File: config.mk
export PLATFORM = ihp-sg13g2
export DESIGN_NAME = inject_scheduler
export DESIGN_NICKNAME = d
export VERILOG_FILES = /design/src/rtl/noc_pkg.sv /design/src/rtl/inj_fifo.sv /design/src/rtl/inject_scheduler.sv
export SDC_FILE = /design/constraint.sdc
export NUM_CORES = 1
export LEC_CHECK = 0
export BUFFER_PORTS_ARGS = -buffer_cell sg13g2_buf_1
export CELL_PAD_IN_SITES_DETAIL_PLACEMENT = 0
export CELL_PAD_IN_SITES_GLOBAL_PLACEMENT = 1
export CORE_MARGIN = 17
export CORE_UTILIZATION = 45
export CTS_CLUSTER_SIZE = 8
export DETAILED_ROUTE_END_ITERATION = 8
export PLACE_DENSITY = 0.74
export SETUP_SLACK_MARGIN = 0.02
export SLEW_MARGIN = 20
export SYNTH_ARGS = -nofsm -noshare
export SYNTH_HDL_FRONTEND = slang
export SYNTH_HIERARCHICAL = 1
export SYNTH_SLANG_ARGS = --single-unit
File: constraint.sdc
create_clock -name clk -period 5 [get_ports clk]
set_input_delay 0.25 -clock clk [delete_from_list [all_inputs] [get_ports clk]]
set_output_delay 0.25 -clock clk [all_outputs]
set_load 0.02 [all_outputs]
File: src/rtl/noc_pkg.sv
// noc_pkg: shared port/direction encodings and XY routing for the bufferless router
package noc_pkg;
    localparam int ADDR_W = 6;
    localparam int ROW_MSB = 5;
    localparam int ROW_LSB = 3;
    localparam int COL_MSB = 2;
    localparam int COL_LSB = 0;
    localparam logic [1:0] P_N = 2'd0;
    localparam logic [1:0] P_S = 2'd1;
    localparam logic [1:0] P_E = 2'd2;
    localparam logic [1:0] P_W = 2'd3;
    localparam logic [4:0] DIR_E = 5'b00001;
    localparam logic [4:0] DIR_W = 5'b00010;
    localparam logic [4:0] DIR_N = 5'b00100;
    localparam logic [4:0] DIR_S = 5'b01000;
    localparam logic [4:0] DIR_LOCAL = 5'b10000;
    typedef enum logic [1:0] {IDLE, WAIT, STARVED} state_t;
    function automatic logic [4:0] xy_route(input logic [ADDR_W-1:0] addr, input logic [2:0] row, input logic [2:0] col);
        return addr[COL_MSB:COL_LSB] > col ? DIR_E :
               addr[COL_MSB:COL_LSB] < col ? DIR_W :
               addr[ROW_MSB:ROW_LSB] > row ? DIR_N :
               addr[ROW_MSB:ROW_LSB] < row ? DIR_S : DIR_LOCAL;
    endfunction
endpackage

File: src/rtl/inj_fifo.sv
// inj_fifo: small power-of-two FIFO buffering locally generated flit addresses
module inj_fifo
    import noc_pkg::*;
#(
    parameter int DEPTH = 4,
    parameter int W = ADDR_W
) (
    input  logic                         clk,
    input  logic                         rst_n,
    input  logic                         push,
    input  logic                         pop,
    input  logic [W-1:0]                 din,
    output logic [W-1:0]                 head,
    output logic [$clog2(DEPTH+1)-1:0]   count,
    output logic                         ready
);
    localparam int AW = $clog2(DEPTH);
    localparam int CW = $clog2(DEPTH+1);
    logic [W-1:0] mem [DEPTH];
    logic [AW-1:0] wr_ptr, rd_ptr;
    logic push_ok, pop_ok;
    assign ready = count < CW'(DEPTH);
    assign push_ok = push & ready;
    assign pop_ok = pop & (count != '0);
    assign head = mem[rd_ptr];
    always_ff @(posedge clk) begin
        if (push_ok) mem[wr_ptr] <= din;
    end
    always_ff @(posedge clk or negedge rst_n) begin
        if (!rst_n) begin
            wr_ptr <= '0;
            rd_ptr <= '0;
            count <= '0;
        end else begin
            wr_ptr <= wr_ptr + AW'(push_ok);
            rd_ptr <= rd_ptr + AW'(pop_ok);
            count <= count + CW'(push_ok) - CW'(pop_ok);
        end
    end
endmodule

File: src/rtl/inject_scheduler.sv
// inject_scheduler: grants idle router slots round-robin to queued local flits,
// loops back self-addressed flits and flags prolonged injection starvation.
module inject_scheduler
    import noc_pkg::*;
#(
    parameter logic [2:0] ROW = 3'd4,
    parameter logic [2:0] COL = 3'd4,
    parameter int DEPTH = 4,
    parameter int STARVE_LIMIT = 15
) (
    input  logic              clk,
    input  logic              rst_n,
    input  logic              src_valid,
    input  logic [ADDR_W-1:0] src_addr,
    output logic              src_ready,
    input  logic [3:0]        in_valid,
    output logic [3:0]        inj_valid,
    output logic [ADDR_W-1:0] inj_addr,
    output logic [4:0]        inj_dir,
    output logic              loop_valid,
    output logic              starve,
    output logic [2:0]        fifo_count
);
    localparam int CW = $clog2(DEPTH+1);
    logic [ADDR_W-1:0] head;
    logic [CW-1:0] count, count_next;
    logic [4:0] route;
    logic is_local, free_found, pop;
    logic [1:0] rr, gnt;
    logic [3:0] blk, blk_next;
    state_t state;
    inj_fifo #(.DEPTH(DEPTH), .W(ADDR_W)) u_fifo (
        .clk(clk), .rst_n(rst_n), .push(src_valid), .pop(pop), .din(src_addr),
        .head(head), .count(count), .ready(src_ready)
    );
    assign route = xy_route(head, ROW, COL);
    assign is_local = route == DIR_LOCAL;
    // Descending scan so the last hit is the first free slot at or after rr.
    always_comb begin
        gnt = rr;
        free_found = 1'b0;
        for (int i = 3; i >= 0; i--) begin
            if (!in_valid[rr + 2'(i)]) begin
                gnt = rr + 2'(i);
                free_found = 1'b1;
            end
        end
    end
    assign pop = (count != '0) && (is_local || free_found);
    assign count_next = count + CW'(src_valid & src_ready) - CW'(pop);
    assign blk_next = (count != '0 && !pop) ? (blk == 4'(STARVE_LIMIT) ? blk : blk + 4'd1) : 4'd0;
    assign starve = state == STARVED;
    assign fifo_count = 3'(count);
    always_ff @(posedge clk or negedge rst_n) begin
        if (!rst_n) begin
            rr <= P_N;
            blk <= '0;
            state <= IDLE;
            inj_valid <= '0;
            inj_addr <= '0;
            inj_dir <= '0;
            loop_valid <= 1'b0;
        end else begin
            rr <= (pop && !is_local) ? gnt + 2'd1 : rr;
            inj_valid <= (pop && !is_local) ? 4'b0001 << gnt : 4'b0000;
            loop_valid <= pop && is_local;
            if (pop) begin
                inj_addr <= head;
                inj_dir <= route;
            end
            blk <= blk_next;
            state <= count_next == '0 ? IDLE : blk_next == 4'(STARVE_LIMIT) ? STARVED : WAIT;
        end
    end
endmodule
==> results of run 1 <==
-- registers in the layout (all words and copies together), names as in the netlist --
register       count
u_fifo/rd_ptr      2
state              2
inj_valid          4
rr                 2
u_fifo/count       3
inj_addr           6
inj_dir            5
u_fifo/wr_ptr      2
u_fifo/mem        24
loop_valid         1
blk                4
-- worst reg2reg max path: stages (launching register included) --
cell,delay [ns]
dfrbpq_1,0.40
mux4_1,0.34
nor2_2,0.08
nand4_1,0.17
and2_2,0.16
or2_1,0.15
buf_1,0.14
buf_1,0.16
nor4_1,0.13
a21o_1,0.10
-- layout make-up --
| type | instances | share of cell area (%) |
|---|---|---|
| inverter | 11 | 1.28 |
| sequential | 55 | 52.7 |
| clock buffer | 9 | 2.55 |
| multi-input combinational | 132 | 34.0 |
| timing repair buffer | 42 | 5.96 |
| tie | 24 | 3.40 |
| clock inverter | 1 | 0.106 |
-- stage by stage --
| step | power (mW) | cell area (sq um) | cells | hold WS [ns] |
|---|---|---|---|---|
| 3_5_place_dp | 1.47 | 4980 | 264 | 0.283 |
| 4_1_cts | 1.62 | 5120 | 274 | 0.229 |
| 2_1_floorplan | 1.36 | 4760 | 226 | 0.288 |
| 3_3_place_gp | 1.47 | 4980 | 264 | 0.282 |
| 6_report | 1.60 | 5120 | 274 | 0.244 |
| 5_1_grt | 1.71 | 5120 | 274 | 0.232 |
-- placed cells by master (no fill, tap or decap), types with 4 or more instances in the layout --
| cell type | n |
|---|---|
| xnor2_1 | 5 |
| buf_1 | 42 |
| nand2_1 | 11 |
| o21ai_1 | 13 |
| nor2_1 | 8 |
| nand3_1 | 8 |
| mux4_1 | 6 |
| dfrbpq_1 | 55 |
| buf_4 | 9 |
| nand2b_1 | 5 |
| tiehi | 24 |
| nor3_1 | 6 |
| nor2_2 | 4 |
| mux2_1 | 29 |
| inv_1 | 11 |
| a21oi_1 | 9 |
-- layer usage --
metal	track usage (%)	up-vias	part of all wire, %
Metal2	13.9	677	54
Metal4	0	0	0.74
Metal1	-	891	-
Metal3	8.29	8	45
Metal5	0	-	0
-- cells by family after synthesis --
| logic type | Yosys count | share of synthesized area, % |
|---|---|---|
| muxes | 38 | 17.7 |
| xor gates and xnor gates | 5 | 1.58 |
| AOI/OAI and AO/OA | 28 | 6.04 |
| buffers and inverters | 15 | 3.28 |
| other | 1 | 0.158 |
| and+or+nand+nor | 61 | 12.6 |
| DFF | 55 | 58.6 |
-- power by group --
| part | internal, mW | switching, mW | total [mW] |
|---|---|---|---|
| clock | 0.0669 | 0.0866 | 0.154 |
| combinational | 0.264 | 0.224 | 0.487 |
| sequential | 0.872 | 0.0891 | 0.961 |
| total | 1.20 | 0.399 | 1.60 |
-- how the worst min path moves through the flow --
stage                                            end
after detailed placement      inj_dir[1]$_DFFE_PN0P_
after CTS                 u_fifo/mem[2][2]$_DFFE_PP_
final                     u_fifo/mem[0][4]$_DFFE_PP_
after global placement        inj_dir[1]$_DFFE_PN0P_
after floorplan                     blk[3]$_DFF_PN0_
after global routing      u_fifo/mem[0][4]$_DFFE_PP_
==> impl_metrics.tcl, run 1 <==
set metrics [dict create \
    status "completed" \
    startpoint_type "flip-flop" \
    wl_per_cell_um 23.7 \
    synth_ff_type "dfrbpq_1" \
    r2r_end "inj_dir[2]$_DFFE_PN0P_" \
    synth_area_per_cell_sq_um 22.6 \
    critPathTopFamily "simple AND/OR/NAND/NOR gates" \
    drt-vias-per-instance 5.75 \
    drc_errors 0 \
    p_leak_nw 324 \
    port_buffers 33 \
    fanout_violations 0 \
    setup_violations 0 \
    grt_max_degree 9 \
    whs_path_depth 2 \
    cp-end-kind "flip-flop" \
    yosys_register_bits 55 \
    grt_pass1_wl_um 10700 \
    startpoint "u_fifo/rd_ptr[0]$_DFF_PN0_" \
    clock_skew_ns 0.00494 \
    power.density_mw_per_mm2 313 \
    wl_metal3_um 2930 \
    path_depth 9 \
    wl_metal4_um 48 \
    rsz0062_at_grt "no" \
    crit_buf_inv 2 \
    ff2ff_path_depth 9 \
    irDropWorstVdd_mv 1.63 \
    synth_common_cells "dfrbpq_1 (55), mux2_1 (29), o21ai_1 (13)" \
    slowest_stage "dfrbpq_1" \
    wl_metal2_um 3510 \
    via_count 1576 \
    core_sq_mm 0.00986 \
    antenna_found_initial 0 \
    cts.sinks 55 \
    n_fill_cell 529 \
    drtIter0Drc 71 \
    track_usage_pct 5.39 \
    ys_types 35 \
    ys_seq_area_share_pct 58.6 \
    cts_inserted_buffers 9 \
    cp_data_required_time_ns 5.12 \
    root_buffer "buf_4" \
    gp_congestion 0.464 \
    dieArea_sq_mm 0.0182 \
    critPathMaxFanout 8 \
    dp_hpwl_um 4990 \
    min_period_ns 1.95 \
    synthTopCellsByArea "dfrbpq_1 (59%), mux2_1 (11%), mux4_1 (5.0%)" \
    slew_violations 0 \
    die_w_um 135 \
    rrSetupSlack_ns 3.05 \
    synth_area_leader_cell "dfrbpq_1" \
    final_antenna_net_count 0 \
    cp_common_cell "buf_1" \
    antenna_cells 0 \
    postRouteWirelength_um 6480 \
    max_slew_margin_pct 86.3 \
    cts.reportedPaths.clkPinSlew_ns 0.05 \
    cts-hold-fix-buffers 0 \
    regArea_sq_mm 0.00269 \
    syn2layout_area_growth_pct 11.4 \
    path_class "flip-flop to flip-flop" \
    multiInputGateArea_sq_mm 0.00174 \
    cts_tree "built" \
    initial_core_util_pct 46.6 \
    die_h_um 135 \
    final_util_pct 51.9 \
    yosysMostFrequentCell "dfrbpq_1" \
    hold_class "primary input to flip-flop" \
    drive_above_1_share_pct 8.03 \
    synthDominantCellAreaShare_pct 58.6 \
    setup_tns_ns 0 \
    layout_setup_ws_ns 3.05 \
    synth-warning-count 4 \
    synthesis.area_sq_mm 0.00459 \
    max_cap_viol_count 0 \
    overflow 0 \
    timing.final.crit_share_pct 39.1 \
    post-place-ws_ns 3.05 \
    min_from "src_addr[4]" \
    hold_viol 0 \
    tap_cells 0 \
    num_rows 26 \
    fmax_ghz 0.512 \
    nNetsFinal 288 \
    crit_end "inj_dir[2]$_DFFE_PN0P_" \
    arrival_ns 2.07 \
    cts_resized 0 \
    worstPathCellList "mux4_1 > nor2_2 > nand4_1 > and2_2 > or2_1 > buf_1 > buf_1 > nor4_1 > a21o_1" \
    cts_setup_buffers 0 \
    cpPeakStageDelay_ns 0.40 \
    clockBufferDepth 2 \
    firstDrtPassIters 4 \
    io_pins 34 \
    clock_latency_ns 0.23 \
    synth_cells 203 \
    grt_pass1_vias 1694 \
    h-tree-depth 3 \
    worst_slew_pin_slew_ns 0.343 \
    r2r_start "u_fifo/rd_ptr[0]$_DFF_PN0_" \
]
Power figures use the tool's default switching activity.
==> run 2: changes to the inputs <==
- CORE_UTILIZATION: 45 -> 43
- clock period: 5 -> 1.79 ns (I/O delays scaled with it)
==> impl_metrics.tcl, run 2 (synthesized netlist as in run 1, its figures left out) <==
set metrics [dict create \
    min_from "src_addr[1]" \
    setup_tns_ns 0 \
    wl_per_cell_um 24.2 \
    clockBufferDepth 2 \
    fanout_violations 0 \
    cts.reportedPaths.clkPinSlew_ns 0.05 \
    cts_inserted_buffers 9 \
    power.density_mw_per_mm2 876 \
    min_period_ns 1.65 \
    path_class "flip-flop to flip-flop" \
    via_count 1596 \
    die_w_um 137 \
    io_pins 34 \
    largest_reg_flops 24 \
    timing.final.crit_share_pct 92.4 \
    drt-vias-per-instance 5.74 \
    firstDrtPassIters 4 \
    multiInputGateArea_sq_mm 0.00174 \
    critPathMaxFanout 6 \
    antenna_cells 0 \
    dp_cells 267 \
    top_register "u_fifo/mem" \
    grt_pass1_wl_um 11000 \
    clock_skew_ns 0.00515 \
    final_antenna_net_count 0 \
    fin_cells 278 \
    track_usage_pct 5.10 \
    r2r_start "u_fifo/rd_ptr[0]$_DFF_PN0_" \
    n_fill_cell 570 \
    port_buffers 33 \
    overflow 0 \
    final_cell_mix "dfrbpq_1 (55), buf_1 (43), mux2_1 (29), tiehi (24), o21ai_1 (13)" \
    status "completed" \
    max_slew_margin_pct 87.2 \
    startpoint_type "flip-flop" \
    drtIter0Drc 21 \
    startpoint "u_fifo/rd_ptr[0]$_DFF_PN0_" \
    regArea_sq_mm 0.00269 \
    antenna_found_initial 0 \
    fin_area_sq_mm 0.00517 \
    postRouteWirelength_um 6720 \
    initial_core_util_pct 45.5 \
    grt_max_degree 9 \
    dp_hpwl_um 5330 \
    place_area_sq_mm 0.00502 \
    num_rows 26 \
    tap_cells 0 \
    rsz0062_at_grt "no" \
    h-tree-depth 3 \
    final_common_cell "dfrbpq_1" \
    clock_latency_ns 0.23 \
    cts.sinks 55 \
    grt_pass1_vias 1747 \
    p_leak_nw 333 \
    hold_viol 0 \
    max_cap_viol_count 0 \
    fmax_ghz 0.605 \
    setup_violations 0 \
    core_sq_mm 0.0101 \
    slew_violations 0 \
    gp_congestion 0.472 \
    reg.largest.list "u_fifo/mem (24), inj_addr (6), inj_dir (5)" \
    nNetsFinal 292 \
    syn2layout_area_growth_pct 12.4 \
    worst_slew_pin_slew_ns 0.322 \
    die_h_um 137 \
    drc_errors 0 \
    irDropWorstVdd_mv 4.52 \
    drive_above_1_share_pct 8.99 \
    cts_tree "built" \
    root_buffer "buf_4" \
    cp-end-kind "flip-flop" \
    hold_class "primary input to flip-flop" \
    cp_data_required_time_ns 1.91 \
    arrival_ns 1.77 \
    dieArea_sq_mm 0.0189 \
]
==> run 2: worst max-delay path, cell delays in order (launching register included) <==
cell      delay [ns]
dfrbpq_1        0.21
buf_8           0.10
mux4_1          0.24
nor2_2          0.08
nand4_1         0.16
and2_2          0.15
or2_1           0.11
inv_1           0.10
nand2b_1        0.14
nand3_1         0.08
o21ai_1         0.05
a21o_1          0.11
==> run 2: final cells by class <==
cell class | instances | share of cell area (%)
Clock buffer | 9 | 2.53
Tie cell | 24 | 3.37
Timing Repair Buffer | 46 | 6.85
Inverter | 11 | 1.26
Clock inverter | 1 | 0.105
Multi-Input combinational cell | 132 | 33.7
Sequential cell | 55 | 52.2
==> run 2: where the power goes <==
part	switching, mW	total, mW	internal, mW
Clock	0.247	0.435	0.187
Combinational	0.648	1.41	0.763
Sequential	0.240	2.68	2.44
==> run 2: through the flow <==
stage / setup slack [ns] / power (mW) / hold slack, ns / utilization, %
final: 0.136 / 4.52 / 0.0838 / 51.2
after detailed placement: 0.0843 / 4.13 / 0.287 / 49.7
after global placement: 0.136 / 4.12 / 0.294 / 49.7
after global routing: 0.0184 / 4.79 / 0.0719 / 51.2
after CTS: 0.0597 / 4.57 / 0.0738 / 51.1
after floorplan: 0.0331 / 3.81 / 0.187 / -
==> run 2: path summary, 6_finish.rpt <==
check                           cells past startpoint  slack (ns)                          to
worst max-delay path                               11        0.14   u_fifo/count[1]$_DFF_PN0_
worst min-delay path                                2        0.08  u_fifo/mem[1][1]$_DFFE_PP_
worst max register to register                     11        0.14   u_fifo/count[1]$_DFF_PN0_
worst min register to register                      2        0.30      inj_dir[1]$_DFFE_PN0P_
max in group asynchronous                           3        1.20            blk[3]$_DFF_PN0_
min in group asynchronous                           1        0.11          state[1]$_DFF_PN0_
==> run 2: what timing repair did <==
item / 4_1_cts / 5_1_grt
hold buffers: 0 / 0
resized for setup: 0 / 2
setup endpoints to repair: 0 / 7
setup buffers: 0 / 1
==> run 2: per-layer routing <==
layer   wire (um)  vias to the layer above  part of all wire [%]  GRT usage [%]
Metal1          -                      897                     -              -
Metal2       3550                      693                    53           12.5
Metal3       3130                        6                    47           8.43
Metal4         39                        0                  0.58              0
Metal5          0                        -                     0              0
==> run 3: changes to the inputs <==
- CELL_PAD_IN_SITES_DETAIL_PLACEMENT: 0 -> 1
- CELL_PAD_IN_SITES_GLOBAL_PLACEMENT: 1 -> 2
- CORE_UTILIZATION: 43 -> 37
- PLACE_DENSITY: 0.74 -> 0.73
==> impl_metrics.tcl, run 3 (synthesized netlist as in run 1, its figures left out) <==
set metrics [dict create \
    worstPathCellList "mux4_1 > nor2_2 > nand4_1 > and2_2 > or2_1 > inv_2 > nand2b_1 > mux2_1 > o21ai_1 > a21o_1" \
    die_w_um 145 \
    hold_viol 0 \
    arrival_ns 1.72 \
    via_count 1640 \
    gp_congestion 0.457 \
    post-place-ws_ns -0.00788 \
    rrSetupSlack_ns 0.20 \
    clockBufferDepth 2 \
    grt_pass1_vias 1858 \
    antenna_cells 0 \
    max_cap_viol_count 0 \
    cts.sinks 55 \
    fmax_ghz 0.627 \
    final_cell_mix "dfrbpq_1 (54), buf_1 (48), mux2_1 (29), tiehi (24), o21ai_1 (13)" \
    antenna_found_initial 0 \
    cp_data_required_time_ns 1.92 \
    postRouteWirelength_um 7230 \
    critPathTopFamily "simple AND/OR/NAND/NOR gates" \
    power.density_mw_per_mm2 881 \
    grt_pass1_wl_um 11900 \
    root_buffer "buf_4" \
    min_period_ns 1.59 \
    whs_endpoint "u_fifo/mem[3][0]$_DFFE_PP_" \
    cpPeakStageDelay_ns 0.29 \
    p_switching_mw 1.16 \
    dp_cells 268 \
    path_class "flip-flop to flip-flop" \
    clock_skew_ns 0.00630 \
    core_sq_mm 0.0117 \
    slowest_stage "mux4_1" \
    setup_tns_ns 0 \
    worst_slew_pin_slew_ns 0.342 \
    r2r_start "u_fifo/rd_ptr[0]$_DFF_PN0_" \
    syn2layout_area_growth_pct 12.6 \
    cts_inserted_buffers 9 \
    die_h_um 145 \
    final_common_cell "dfrbpq_1" \
    num_rows 28 \
    firstDrtPassIters 4 \
    top_register "u_fifo/mem" \
    setup_violations 0 \
    fanout_violations 0 \
    clockPowerShare_pct 9.8 \
    dieArea_sq_mm 0.0211 \
    max_slew_margin_pct 86.4 \
    cp-end-kind "flip-flop" \
    final_util_pct 44.1 \
    drive_above_1_share_pct 8.90 \
    ff2ff_path_depth 10 \
    slew_violations 0 \
    io_pins 34 \
    fin_cells 281 \
    n_fill_cell 767 \
    nNetsFinal 295 \
    h-tree-depth 3 \
    overflow 0 \
    rsz0062_at_grt "no" \
    switching_share_pct 25.5 \
    initial_core_util_pct 39.1 \
    irDropWorstVdd_mv 5.28 \
    combinationalPowerShare_pct 31.3 \
    reg.largest.list "u_fifo/mem (24), inj_addr (6), inj_dir (5)" \
    p_leak_nw 413 \
    hold_class "primary input to flip-flop" \
    drt-vias-per-instance 5.84 \
    min_from "src_addr[0]" \
    cts_tree "built" \
    cts.reportedPaths.clkPinSlew_ns 0.05 \
    critPathMaxFanout 7 \
    drc_errors 0 \
    drtIter0Drc 63 \
    crit_buf_inv 1 \
    clock_latency_ns 0.23 \
    whs_path_depth 2 \
    status "completed" \
    power_frac_seq_pct 58.9 \
    r2r_end "u_fifo/count[1]$_DFF_PN0_" \
    track_usage_pct 5.02 \
    tap_cells 0 \
    dp_hpwl_um 5650 \
    timing.final.crit_share_pct 89.1 \
    layout_setup_ws_ns 0.195 \
    p_int_mw 3.39 \
    startpoint_type "flip-flop" \
    largest_reg_flops 24 \
    wl_per_cell_um 25.7 \
    grt_max_degree 9 \
    port_buffers 33 \
    final_antenna_net_count 0 \
]
-- run 3: what timing repair did --
action                     in CTS  in global routing
setup endpoints to repair       4                  6
resized for setup               1                  2
setup buffers                   0                  3
hold buffers                    0                  0
-- run 3: layout make-up --
type	count	area, sq um	share of cell area (%)
Sequential cell	55	2700	52.1
Timing Repair Buffer	49	357	6.91
Multi-Input combinational cell	132	1740	33.7
Clock inverter	1	5.44	0.105
Clock buffer	9	131	2.53
Inverter	11	67.1	1.30
Tie cell	24	174	3.37
-- run 3: worst max-delay path by stage --
stage          cells past startpoint  slack (ns)                        from                   endpoint
2_1_floorplan                     13        0.03  u_fifo/rd_ptr[0]$_DFF_PN0_  u_fifo/count[1]$_DFF_PN0_
4_1_cts                            8        0.08  u_fifo/rd_ptr[0]$_DFF_PN0_    inj_addr[2]$_DFFE_PN0P_
3_5_place_dp                       8      -0.008  u_fifo/rd_ptr[0]$_DFF_PN0_    inj_addr[2]$_DFFE_PN0P_
6_report                          10        0.20  u_fifo/rd_ptr[0]$_DFF_PN0_  u_fifo/count[1]$_DFF_PN0_
5_1_grt                           10        0.05  u_fifo/rd_ptr[0]$_DFF_PN0_  u_fifo/count[1]$_DFF_PN0_
3_3_place_gp                      10        0.06  u_fifo/rd_ptr[0]$_DFF_PN0_  u_fifo/count[1]$_DFF_PN0_
-- run 3: metrics by stage --
| stage | area (sq um) | hold WS, ns | power, mW |
|---|---|---|---|
| floorplan | 4760 | 0.187 | 3.81 |
| global placement | 5010 | 0.279 | 4.12 |
| detailed placement | 5010 | 0.278 | 4.15 |
| CTS | 5150 | 0.0738 | 4.59 |
| global route | 5170 | 0.0756 | 4.85 |
| finish | 5170 | 0.0848 | 4.56 |
-- run 3: power groups by stage --
stage                     combinational, mW  sequential (mW)  clock [mW]
after floorplan                        1.08             2.73           0
after detailed placement               1.42             2.72           0
final                                  1.43             2.69       0.446
after global placement                 1.40             2.73           0
after global routing                   1.60             2.75       0.511
after CTS                              1.43             2.70       0.464
-- run 3: per-layer routing --
layer   track usage [%]  routed length, um
Metal5                0                  0
Metal4                0                 54
Metal3             8.21               3370
Metal2             12.3               3800
-- run 3: worst register-to-register path: stages, from the launching register on --
cell and delay, ns:
dfrbpq_2 0.28, mux4_1 0.29, nor2_2 0.08, nand4_1 0.15, and2_2 0.14, or2_1 0.12, inv_2 0.06, nand2b_1 0.09
mux2_1 0.11, o21ai_1 0.06, a21o_1 0.11
